**config.mk**
```make
export PLATFORM = asap7
export DESIGN_NAME = gray_counter_n
export DESIGN_NICKNAME = d
export VERILOG_FILES = /design/src/rtl/gray_pkg.sv /design/src/rtl/gray2bin_n.sv /design/src/rtl/gray_counter_n.sv
export SDC_FILE = /design/constraint.sdc
export NUM_CORES = 1
export LEC_CHECK = 0
export BUFFER_PORTS_ARGS = -buffer_cell BUFx2_ASAP7_75t_R
export CELL_PAD_IN_SITES_DETAIL_PLACEMENT = 1
export CELL_PAD_IN_SITES_GLOBAL_PLACEMENT = 2
export CORE_MARGIN = 1
export CORE_UTILIZATION = 29
export CORNER = BC
export CTS_BUF_LIST = BUFx4_ASAP7_75t_R BUFx8_ASAP7_75t_R
export DETAILED_ROUTE_END_ITERATION = 10
export PLACE_DENSITY = 0.85
export REMOVE_ABC_BUFFERS = 1
export SETUP_SLACK_MARGIN = 5.0
export SLEW_MARGIN = 25
export SYNTH_ARGS = -nofsm -noshare
export SYNTH_HDL_FRONTEND = slang
export SYNTH_HIERARCHICAL = 1
export SYNTH_MINIMUM_KEEP_SIZE = 0
export SYNTH_SLANG_ARGS = --single-unit
```
**constraint.sdc**
```tcl
# times in ps, capacitances in fF
create_clock -name Clk -period 140 [get_ports Clk]
set_input_delay 14 -clock Clk [delete_from_list [all_inputs] [get_ports Clk]]
set_output_delay 14 -clock Clk [all_outputs]
set_load 5 [all_outputs]
```
**src/rtl/gray_pkg.sv**
```systemverilog
// Shared definitions for the Gray-code counter family.
//   MODE_WRAP / MODE_SAT : values for the SATURATE parameter of gray_counter_n
//   bin2gray(width, bin)  : reflected Gray encoding of a binary value, masked to width
//   gray2bin(width, gray) : inverse of bin2gray, masked to width
// The functions take up to 16-bit operands and are meant for behavioural checks.
package gray_pkg;

    localparam int MODE_WRAP = 0;
    localparam int MODE_SAT  = 1;

    function automatic logic [15:0] width_mask(input int width);
        return 16'hFFFF >> (16 - width);
    endfunction

    function automatic logic [15:0] bin2gray(input int width, input logic [15:0] bin);
        return (bin ^ (bin >> 1)) & width_mask(width);
    endfunction

    // Each binary bit is the parity of the Gray bits at and above it.
    function automatic logic [15:0] gray2bin(input int width, input logic [15:0] gray);
        logic [15:0] g;
        logic [15:0] b;
        g = gray & width_mask(width);
        b = '0;
        for (int i = 0; i < 16; i++) begin
            b[i] = ^(g >> i);
        end
        return b;
    endfunction

endpackage

```
**src/rtl/gray2bin_n.sv**
```systemverilog
// Combinational Gray-to-binary converter.
//   gray : WIDTH-bit reflected Gray code in
//   bin  : WIDTH-bit binary equivalent out
module gray2bin_n
    import gray_pkg::*;
#(
    parameter int WIDTH = 3
) (
    input  logic [WIDTH-1:0] gray,
    output logic [WIDTH-1:0] bin
);

    // Prefix XOR from the MSB down: bin[i] is the parity of gray[WIDTH-1:i].
    always_comb begin
        bin = '0;
        for (int i = 0; i < WIDTH; i++) begin
            bin[i] = ^(gray >> i);
        end
    end

endmodule

```
**src/rtl/gray_counter_n.sv**
```systemverilog
// Parametrised up/down Gray-code counter.
//   Clk, Reset_n      : clock and synchronous active-low reset
//   En, Up            : count enable and direction (1 = up)
//   Load, Load_Value  : parallel load of a Gray-coded value (beats En)
//   Clear_Flags       : clears the sticky flags; a same-cycle set wins
//   Output, Binary    : current count in Gray and binary form
//   Overflow          : sticky, up-step attempted from the maximum
//   Underflow         : sticky, down-step attempted from zero
//   Wrap              : one-cycle pulse after a wrapping step
// SATURATE selects MODE_WRAP (roll over) or MODE_SAT (hold at the end value).
module gray_counter_n
    import gray_pkg::*;
#(
    parameter int WIDTH    = 3,
    parameter int SATURATE = MODE_WRAP,
    parameter int INIT     = 0
) (
    input  logic             Clk,
    input  logic             Reset_n,
    input  logic             En,
    input  logic             Up,
    input  logic             Load,
    input  logic [WIDTH-1:0] Load_Value,
    input  logic             Clear_Flags,
    output logic [WIDTH-1:0] Output,
    output logic [WIDTH-1:0] Binary,
    output logic             Overflow,
    output logic             Underflow,
    output logic             Wrap
);

    localparam logic [WIDTH-1:0] CNT_MAX  = {WIDTH{1'b1}};
    localparam logic [WIDTH-1:0] CNT_ZERO = '0;
    localparam logic [WIDTH-1:0] CNT_ONE  = WIDTH'(1);
    localparam logic [WIDTH-1:0] INIT_BIN = WIDTH'(INIT);
    localparam bit               SAT_EN   = (SATURATE == MODE_SAT);

    logic [WIDTH-1:0] cnt_q, cnt_d;
    logic             ovf_q, ovf_d;
    logic             unf_q, unf_d;
    logic             wrap_q, wrap_d;
    logic [WIDTH-1:0] load_bin;

    gray2bin_n #(.WIDTH(WIDTH)) u_load_conv (
        .gray (Load_Value),
        .bin  (load_bin)
    );

    always_comb begin
        cnt_d  = cnt_q;
        // Clear first so that a flag set later in this block overrides it.
        ovf_d  = ovf_q & ~Clear_Flags;
        unf_d  = unf_q & ~Clear_Flags;
        wrap_d = 1'b0;
        if (Load) begin
            cnt_d = load_bin;
        end else if (En) begin
            if (Up) begin
                if (cnt_q == CNT_MAX) begin
                    ovf_d = 1'b1;
                    if (!SAT_EN) begin
                        cnt_d  = CNT_ZERO;
                        wrap_d = 1'b1;
                    end
                end else begin
                    cnt_d = cnt_q + CNT_ONE;
                end
            end else begin
                if (cnt_q == CNT_ZERO) begin
                    unf_d = 1'b1;
                    if (!SAT_EN) begin
                        cnt_d  = CNT_MAX;
                        wrap_d = 1'b1;
                    end
                end else begin
                    cnt_d = cnt_q - CNT_ONE;
                end
            end
        end
    end

    always_ff @(posedge Clk) begin
        if (!Reset_n) begin
            cnt_q  <= INIT_BIN;
            ovf_q  <= 1'b0;
            unf_q  <= 1'b0;
            wrap_q <= 1'b0;
        end else begin
            cnt_q  <= cnt_d;
            ovf_q  <= ovf_d;
            unf_q  <= unf_d;
            wrap_q <= wrap_d;
        end
    end

    assign Binary    = cnt_q;
    assign Output    = cnt_q ^ (cnt_q >> 1);
    assign Overflow  = ovf_q;
    assign Underflow = unf_q;
    assign Wrap      = wrap_q;

endmodule

```
## Yosys cells after proc, flatten, opt, wreduce, memory -nomap -nowiden

Index checks and enable logic that the tools add are counted.

| operators by class | value |
|---|---|
| bitwise gates (word level) | 6 |
| mux-type cells | 16 |
| eq/ne operators | 1 |
| reduce and logical (&&, ||, !) cells | 6 |
| add/sub/neg operators | 2 |

Operators with widths:

| operator | count |
|---|---|
| $mux W3 | 5 |
| $mux W1 | 11 |
| $reduce_xor A3 Y1 | 3 |
| $add A3 B1 Y3 const B | 1 |
| $eq A3 B3 Y1 const B | 1 |
| $logic_not A3 Y1 | 1 |
| $not A1 Y1 | 3 |
| $reduce_or A3 Y1 | 1 |
| $sub A3 B1 Y3 const B | 1 |
| $xor A3 B2 Y3 | 1 |
| $and A1 B1 Y1 | 2 |
| $reduce_bool A2 Y1 | 1 |

| word-level totals | value |
|---|---|
| bits of input ports | 9 |
| bits in registers | 6 |

## Depth between registers and ports, before layout

Gate-level depths: netlist (run 1).

| logic depth | value |
|---|---|
| depth in word-level cells | 6 |
| depth in mapped cells | 5 |

## Cells and area by module

Netlist (run 1), hierarchy kept.

By module, submodules not included:

| module | instances | seq. area each (µm²) | area an instance (µm²) | cells an instance |
|---|---|---|---|---|
| gray_counter_n | 1 | 1.750 | 5.074 | 41 |
| gray2bin_n | 1 | 0.000 | 0.423 | 3 |

## Worst setup path before layout (run 1)

Ideal clock, no wire load.

| timing path | value |
|---|---|
| kind | flip-flop to flip-flop |
| from | register cnt_q[1] (netlist: Binary[1]) |
| to | register cnt_q[1] (netlist: Binary[1]) |
| cell stages (with the launch flop) | 4 |
| clock period less this slack | 142.5 ps |
| slack | -2.5 ps |
| path buffers | 0 |
| arrival time | 127.4 ps |
| path through | DFFHQNx1 XOR2x2 XNOR2x1 AO22x2 |

| on the way | value |
|---|---|
| cells in the longest elaborated chain, start to end | 5 |
| elaborated cells on any way between the ends | 9 |

RTL lines:

| element | line | text |
|---|---|---|
| from (decl) | gray_counter_n.sv:38 | `logic [WIDTH-1:0] cnt_q, cnt_d;` |
| from (signal assigned) | gray_counter_n.sv:89 | `cnt_q <= cnt_d;` |
| $sub A3 B1 Y3, or another cell as far along | gray_counter_n.sv:76 | `cnt_d = cnt_q - CNT_ONE;` |
| $mux W3, on equally long branches | gray_counter_n.sv:69, gray_counter_n.sv:59 |  |
| $mux W3 * | gray_counter_n.sv:58 | `if (Up) begin` |
| $mux W3 * | gray_counter_n.sv:57 | `end else if (En) begin` |
| $mux W3 * | gray_counter_n.sv:55 | `if (Load) begin` |

Mark *: on every way between the ends. The rest lies on a longest branch, timed or not. The select of a mux whose other input is x is not followed.
A chain may end at the register's enable or synchronous reset.

## Final worst setup path (run 1)

| timing path | value |
|---|---|
| from | register cnt_q[1] (netlist: Binary[1]) |
| to | output Output[0] |

| on the way | value |
|---|---|
| cells in the longest elaborated chain, start to end | 1 |

RTL lines:

| element | line | text |
|---|---|---|
| $xor A3 B2 Y3 | gray_counter_n.sv:97 | `assign Output = cnt_q ^ (cnt_q >> 1);` |
| to (decl) | gray_counter_n.sv:25 | `output logic [WIDTH-1:0] Output,` |

No other way between the ends.

==> results of run 1 <==
==> cell type report <==
type	instances	area, sq um
fill	132	8.68
multi-input combinational	26	3.06
timing repair buffer	24	2.25
sequential	6	1.78
tap	30	0.875
inverter	10	0.554
clock buffer	3	0.306
==> stage by stage <==
step / cell area, sq um / TNS (ps) / setup slack [ps]
2_1_floorplan: 5.35 / -2.94 / -2.46
3_3_place_gp: 7.46 / 0 / 3.00
3_5_place_dp: 7.46 / 0 / 2.64
4_1_cts: 8.53 / -1.49 / -1.19
5_1_grt: 8.82 / -7.67 / -3.52
6_report: 8.82 / -0.955 / -0.479
==> Yosys cell counts, drive strengths merged <==
cell type  number
OA21            2
NOR2            1
AND3            3
BUF             2
INV            10
AO221           1
DFFHQN          6
AO32            2
XNOR2           2
AND4            4
OR3             1
XOR2            4
AO21            2
AND2            3
AO22            1
==> worst reg2reg max path, stage delays in order (launching register included) <==
cell	delay (ps)
DFFHQNx2	47
BUFx3	20
INVx4	6
AND4x1	23
OA21x2	18
AO221x2	15
==> routing by layer <==
layer	wire (um)	vias up	track usage, %
M7	0	-	0
M4	8	12	1.34
M1	-	193	-
M5	11	0	4.11
M2	51	244	8.43
M3	58	27	7.58
M6	0	0	0
==> worst paths after layout <==
| path | to | slack [ps] | cells after the start |
|---|---|---|---|
| setup reg to reg | Binary[2] | 3 | 5 |
| hold reg to reg | Underflow | 47 | 2 |
| setup / recovery | Output[0] | -0.5 | 2 |
| hold / removal | Binary[2] | 2 | 2 |
==> sequential cells by signal (all words and copies together), names as in the netlist <==
name,cells
Overflow,1
Binary,3
Wrap,1
Underflow,1
==> power breakdown <==
group	switching [mW]	internal [mW]	total [mW]
logic	0.0464	0.0577	0.104
registers	0.00360	0.0714	0.0750
clock network	0.0253	0.0509	0.0762
total	0.0753	0.180	0.255
==> cells by family (layout without fill, tap and decap cells) <==
logic type,count (synthesis),in the layout,synth area share [%]
AND/OR/NAND/NOR,12,12,20.7
XOR/XNOR,6,6,18.3
buffers and inverters,12,37,12.5
flip-flops,6,6,31.8
AO/OA/AOI/OAI,8,8,16.7
==> timing repair <==
action | CTS | global route
endpoints found under the setup margin | 2 | 7
setup buffers | 6 | 1
pin swaps | 1 | 1
gates resized for setup | 10 | 9
gates cloned | 0 | 0
==> summary.txt, run 1 <==
Worst hold path
  – Hold/Removal Path Class: primary input to flop
  – Hold path start: Load_Value[2]

Finish
  – Most frequent cells in the layout: BUFx2 (12), INVx1 (7), BUFx3 (6), BUFx6f (5), DFFHQNx1 (4)
  – Area growth syn-to-layout: 60.5%
  – Ratio of cells with drive above 1 in the final layout: around 64%
  – Antenna diodes: 0
  – Most common cell after layout, fill and taps aside: BUFx2
  – Layout Cells excl Fill: 99
  – Nets: 80
  – Finished Core Util: 50.4%

Floorplanning
  – Die width: about 6.4 um
  – Core box area: 17.5 sq um
  – # rows: 15
  – Chip Height: 6.35 um
  – Ports: 18
  – Initial Utilization: about a third
  – Die ar.: 40.4 sq um

Synthesis
  – Synthesized area: 5.50 sq um
  – Share of the synthesized area in the top cell type: 31.8%
  – Mean Syn Cell Area: 0.125 sq um
  – Warnings, synthesis: 33
  – Post-synthesis cell type count: 20
  – Yosys reg bits: 6
  – Leading area contributor after synthesis: DFFHQNx1
  – Largest cells by area after synthesis: DFFHQNx1 (32%), XOR2x1 (6.4%), XOR2x2 (5.8%)
  – Syn Inst Count: between 40 and 50
  – Sequential area share after synthesis: 31.8%

STA
  – Hold slack: roughly 2.3 ps
  – Slew margin rel.: between 90% and 100%
  – Clock skew: 0.859 ps
  – Max Slew Vio Count: 0
  – Final hold viol count: 0
  – Fmax: slightly above 7000 MHz
  – Tmin final: 140 ps
  – Final setup viols: 2
  – Tcrit/Tclk final: 100%
  – Worst slew pin tran: 23.8 ps
  – RSZ-0062 raised after global routing: true
  – Worst Setup Slack, final: -0.479 ps

Run status
  – Status: finished with violations
  – Failing checks: negative setup slack

Placed design
  – GP Congestion: 0.459
  – Placed cell count: 89
  – Post-DP HPWL: 93.9 um
  – IO buf count: 17

Clocking
  – CTS H-tree depth: 1
  – Num CTS Buffers: 3
  – Clock Sinks: 6
  – Clk buf depth: 2
  – TritonCTS clock tree: built
  – Clock-pin slew on the worst setup and hold paths: 9 ps
  – CTS Root Buffer Type: BUFx4
  – Cts hold-fix bufs: 0
  – Worst skew pair latency: around 34 ps

Critical path
  – Crit end category: output port
  – Slowest CP cell: DFFHQNx2
  – CP startpoint: Binary[1]
  – Top cell family by delay on the critical path: flip-flops
  – Crit path max fanout: 4
  – Critical path buffers and inverters: 1
  – Cells along the critical path: XOR2x2 -> BUFx6f
  – Worst setup SP type: flop
  – CP max stage delay: around 47 ps
  – WP data arrival: 126 ps
  – Critical register-to-register path startpoint: Binary[1]
  – Critical path class: flop to output port
  – Req. time, crit path: 126 ps

Job
  – Max-cap viol count: 0

Detailed routing
  – Routed WL per cell: between 1 and 1.5 um
  – Final WL: 129 um
  – DR vias: roughly 480
  – Drt initial violations: 17
  – Routed Antenna Nets: 0
  – Pre-antenna DRT Iters: 2
  – Vias per cell: 4.81
  – Drt drc: 0

Global routing
  – Largest net degree at the start of global routing: 9
  – Gr ovfl total: 0
  – Vias in the first global route: 496
  – GRT Overall Usage: 4.31%
  – First-pass GRT wire length: 210 um

Power and ir drop
  – Worst supply voltage drop on vdd: between 6000 and 7000 uV
  – Pwr Density: 28900 nW/um^2
  – Design Power: 0.255 mW
  – LEAKAGE: about 6 nW
(Power assumes the default switching activity.)
==> inputs of run 2 (changes only) <==
--- a/config.mk
+++ b/config.mk
@@ -13,7 +13,7 @@
 export CORNER = BC
 export CTS_BUF_LIST = BUFx4_ASAP7_75t_R BUFx8_ASAP7_75t_R
 export DETAILED_ROUTE_END_ITERATION = 10
-export PLACE_DENSITY = 0.85
+export PLACE_DENSITY_LB_ADDON = 0.1
 export REMOVE_ABC_BUFFERS = 1
 export SETUP_SLACK_MARGIN = 5.0
 export SLEW_MARGIN = 25
==> summary.txt, run 2 (synthesis results as in run 1) <==
Run status
  – Status: finished with violations
  – Failing checks: negative setup slack

Global routing
  – First-pass GRT wire length: 193 um
  – Largest net degree at the start of global routing: 9
  – GRT Overall Usage: 3.91%
  – Gr ovfl total: 0
  – Vias in the first global route: 475

Detailed routing
  – Vias per cell: between 4 and 5
  – Final WL: roughly 120 um
  – Drt initial violations: 3
  – Routed Antenna Nets: 0
  – Routed WL per cell: 1.20 um
  – DR vias: 461
  – Drt drc: 0
  – Pre-antenna DRT Iters: 2

Finish
  – Design area: 8.37 sq um
  – Finished Core Util: a little under half
  – Antenna diodes: 0
  – Area growth syn-to-layout: 52.2%
  – Nets: 77
  – Most common cell after layout, fill and taps aside: BUFx2
  – Largest register FFs: 3
  – Ratio of cells with drive above 1 in the final layout: 62.1%
  – Most frequent cells in the layout: BUFx2 (14), INVx1 (7), DFFHQNx1 (4), BUFx3 (4)

Critical path
  – Crit path max fanout: 4
  – Crit end category: output port
  – CP startpoint: Binary[1]
  – R2R Setup Slk: about 4.3 ps
  – Critical register-to-register path startpoint: Binary[1]
  – WP data arrival: 136 ps
  – Worst setup SP type: flop
  – Critical path class: flop to output port
  – Req. time, crit path: 126 ps

Placed design
  – Post-DP Area: between 7 and 8 sq um
  – IO buf count: 17
  – GP Congestion: 0.487
  – Post-DP HPWL: around 98 um

Clocking
  – Clock Sinks: 6
  – Cts hold-fix bufs: 0
  – CTS H-tree depth: 1
  – CTS Root Buffer Type: BUFx4
  – Clk buf depth: 2
  – TritonCTS clock tree: built
  – Worst skew pair latency: 34 ps
  – Clock-pin slew on the worst setup and hold paths: ~8.6 ps
  – Num CTS Buffers: 3

Floorplanning
  – Die width: 6.35 um
  – Die ar.: about 40 sq um
  – Core box area: 17.5 sq um
  – Ports: 18
  – # rows: 15
  – Chip Height: 6.35 um
  – Initial Utilization: 31.4%

Power and ir drop
  – Worst supply voltage drop on vdd: 6330 uV
  – Design Power: 0.243 mW
  – Pwr Density: 29100 nW/um^2
  – LEAKAGE: 5.50 nW

STA
  – Final setup viols: 3
  – Worst slew pin tran: between 30 and 40 ps
  – Final hold viol count: 0
  – Fmax: 6650 MHz
  – Slew margin rel.: 89.2%
  – Tmin final: 150 ps
  – Clock skew: between 0.6 and 0.7 ps
  – RSZ-0062 raised after global routing: true
  – Max Slew Vio Count: 0
  – Tcrit/Tclk final: 107%
  – Worst Setup Slack, final: -10.4 ps

Worst hold path
  – Hold path start: Load_Value[2]
  – Hold/Removal Path Class: primary input to flop

Job
  – Max-cap viol count: 0
[run 2: cell count changes in the layout (fill, tap and decap cells not counted), sizes merged]
cell / change
BUF: -3
[run 2: final cells by class]
class | count | area [sq um]
fillers | 129 | 9.13
multi-input cells | 26 | 3.06
repair buffers | 21 | 1.81
flip-flops and latches | 6 | 1.78
well taps | 30 | 0.875
inverters | 10 | 0.539
clock buffers | 3 | 0.306
[run 2: stage by stage]
stage                     std cells  hold slack (ps)  worst slack, ps  TNS, ps
final                            96             2.04            -10.4    -21.1
after global routing             96             2.54            -12.8    -27.2
after CTS                        96             2.05            -10.2    -21.0
after detailed placement         91             37.8             2.44        0
after global placement           91             37.6             3.54        0
after floorplan                  42             16.5            -2.46    -2.94
[run 2: timing repair]
| item | CTS | global route |
|---|---|---|
| gates resized for setup | 8 | 3 |
| setup buffers | 2 | 0 |
| endpoints found under the setup margin | 3 | 5 |
[run 2: report_power, final]
part	internal, mW	switching, mW	total (mW)	leakage, nW
sequential	0.0714	0.00407	0.0755	1.06
clock	0.0508	0.0241	0.0749	0.228
combinational	0.0499	0.0428	0.0927	4.22
total	0.172	0.0710	0.243	5.50
[run 2: path summary, 6_finish.rpt]
| path | depth (start not counted) | end |
|---|---|---|
| worst max-delay path | 4 | Binary[1] |
| worst min-delay path | 2 | Binary[2] |
| worst min register to register | 2 | Overflow |
| worst max register to register | 5 | Binary[2] |
[run 2: layer usage]
metal  wire (um)  vias up  track usage [%]  share of wire, %
M7             0        -                0                 0
M6             0        0                0                 0
M5             8        0             2.95               7.0
M4             7       12             1.96               6.1
M3            48       26             6.65                42
M2            50      238             7.93                43
M1             -      185                -                 -
[run 2: critical path, cell delays in order (launching register included)]
cell and delay (ps):
DFFHQNx2 46, BUFx3 20, INVx4 5, BUFx3 12, BUFx2 19
==> inputs of run 3 (changes only) <==
--- a/config.mk
+++ b/config.mk
@@ -5,6 +5,7 @@
 export SDC_FILE = /design/constraint.sdc
 export NUM_CORES = 1
 export LEC_CHECK = 0
+export ABC_CLOCK_PERIOD_IN_PS = 140
 export BUFFER_PORTS_ARGS = -buffer_cell BUFx2_ASAP7_75t_R
 export CELL_PAD_IN_SITES_DETAIL_PLACEMENT = 1
 export CELL_PAD_IN_SITES_GLOBAL_PLACEMENT = 2
@@ -13,6 +14,7 @@
 export CORNER = BC
 export CTS_BUF_LIST = BUFx4_ASAP7_75t_R BUFx8_ASAP7_75t_R
 export DETAILED_ROUTE_END_ITERATION = 10
+export MAX_ROUTING_LAYER = M5
 export PLACE_DENSITY_LB_ADDON = 0.1
 export REMOVE_ABC_BUFFERS = 1
 export SETUP_SLACK_MARGIN = 5.0
==> summary.txt, run 3 (synthesis results as in run 1) <==
Detailed routing
  – DR vias: 464
  – Routed WL per cell: 1.24 um
  – Final WL: about 120 um
  – Vias per cell: 4.69
  – Pre-antenna DRT Iters: 2
  – Drt initial violations: 16
  – Routed Antenna Nets: 0
  – Drt drc: 0

STA
  – Max Slew Vio Count: 0
  – Worst slew pin tran: around 27 ps
  – Tcrit/Tclk final: 103%
  – Hold slack: approximately 2.0 ps
  – Final setup viols: 2
  – Clock skew: about 0.58 ps
  – Worst Setup Slack, final: -4.11 ps
  – RSZ-0062 raised after global routing: true
  – Final hold viol count: 0
  – Fmax: 6940 MHz
  – Tmin final: between 100 and 150 ps
  – Setup TNS: -6.39 ps
  – Slew margin rel.: roughly 92%

Power and ir drop
  – LEAKAGE: 6.27 nW
  – Pwr Density: 28900 nW/um^2
  – Worst supply voltage drop on vdd: 7360 uV
  – Design Power: 0.259 mW

Floorplanning
  – Initial Utilization: 31.4%
  – Die width: 6.35 um
  – Die ar.: between 40 and 50 sq um
  – Chip Height: 6.35 um
  – # rows: 15
  – Ports: 18
  – Core box area: 17.5 sq um

Finish
  – Design area: 8.98 sq um
  – Most frequent cells in the layout: BUFx2 (11), BUFx6f (8), INVx1 (7), BUFx3 (5), DFFHQNx1 (4)
  – Layout Cells excl Fill: 99
  – Register area: 1.78 sq um
  – Area occupied by multi-input gates: a little over 3 sq um
  – Antenna diodes: 0
  – Area growth syn-to-layout: 63.4%
  – Most common cell after layout, fill and taps aside: BUFx2
  – Nets: 80
  – Fillers: ~140
  – Largest register FFs: 3
  – Ratio of cells with drive above 1 in the final layout: 63.8%

Worst hold path
  – Hold Crit Depth: 2
  – Hold/Removal Path Class: primary input to flop

Critical path
  – Top cell family by delay on the critical path: flip-flops
  – Critical path class: flop to output port
  – Req. time, crit path: around 130 ps
  – Critical Path Most Common Cell: BUFx6f
  – Critical path buffers and inverters: 4
  – Worst r2r path cells: 5
  – R2R Setup Slk: 5 ps
  – Crit end category: output port
  – WP data arrival: 130 ps
  – Worst setup SP type: flop
  – Crit path max fanout: 4
  – Critical Path Stages: 4
  – Slowest CP cell: DFFHQNx2
  – CP max stage delay: 49 ps
  – Cells along the critical path: BUFx6f -> INVx4 -> BUFx6f -> BUFx6f

Global routing
  – Vias in the first global route: 500
  – First-pass GRT wire length: 217 um
  – Largest net degree at the start of global routing: 9
  – Gr ovfl total: 0
  – GRT Overall Usage: 5.56%

Placed design
  – Post-DP HPWL: 99.4 um
  – GP Congestion: 0.500
  – IO buf count: 17
  – Placed cell count: 90
  – Post-DP Area: around 7.6 sq um

Clocking
  – Num CTS Buffers: 3
  – Worst skew pair latency: 34 ps
  – CTS Root Buffer Type: BUFx4
  – CTS H-tree depth: 1
  – Clk buf depth: 2
  – Cts hold-fix bufs: 0
  – Clock Sinks: 6
  – Clock-pin slew on the worst setup and hold paths: between 8 and 9 ps
  – TritonCTS clock tree: built

Run status
  – Status: finished with violations
  – Failing checks: negative setup slack

Job
  – Max-cap viol count: 0
==> run 3: area by class of cell <==
cell class | instances | share of cell area, %
repair buffers | 24 | 26.8
multi-input cells | 26 | 34.1
inverters | 10 | 6.17
flip-flops and latches | 6 | 19.8
well taps | 30 | 9.74
clock buffers | 3 | 3.41
==> run 3: worst reg2reg max path: stages (launching register included) <==
cell and delay (ps):
DFFHQNx2 49, BUFx6f 18, INVx4 5, AND4x1 23, OA21x2 17, AO221x2 15
==> run 3: per-layer routing <==
layer	global-route usage, %	share of wire [%]	wire length (um)	up-vias
M5	2.21	4.1	5	0
M7	-	0	0	-
M3	7.43	44	54	25
M1	-	-	-	191
M2	9.35	44	54	236
M6	-	0	0	0
M4	2.16	6.5	8	12
==> run 3: repair_timing <==
action                     in CTS  in global routing
setup buffers                   6                  0
setup endpoints to repair       3                  9
pin swaps                       2                  1
gates resized for setup        15                  8
==> run 3: final timing paths <==
kind	startpoint	endpoint
hold / removal	Load_Value[2]	Binary[2]
setup / recovery	Binary[1]	Binary[1]
setup reg to reg	Binary[1]	Binary[2]
hold reg to reg	Overflow	Overflow
==> run 3: stage by stage <==
| stage | setup WS [ps] | utilization, % |
|---|---|---|
| floorplan | -2.46 | - |
| global placement | 1.76 | 43.2 |
| detailed placement | 2.02 | 43.2 |
| CTS | -4.59 | 50.3 |
| global route | -7.21 | 51.3 |
| finish | -4.11 | 51.3 |
==> run 3: where the power goes <==
group | switching (mW) | internal, mW
Combinational | 0.0461 | 0.0614
Sequential | 0.00382 | 0.0713
Clock | 0.0256 | 0.0509
Total | 0.0756 | 0.184
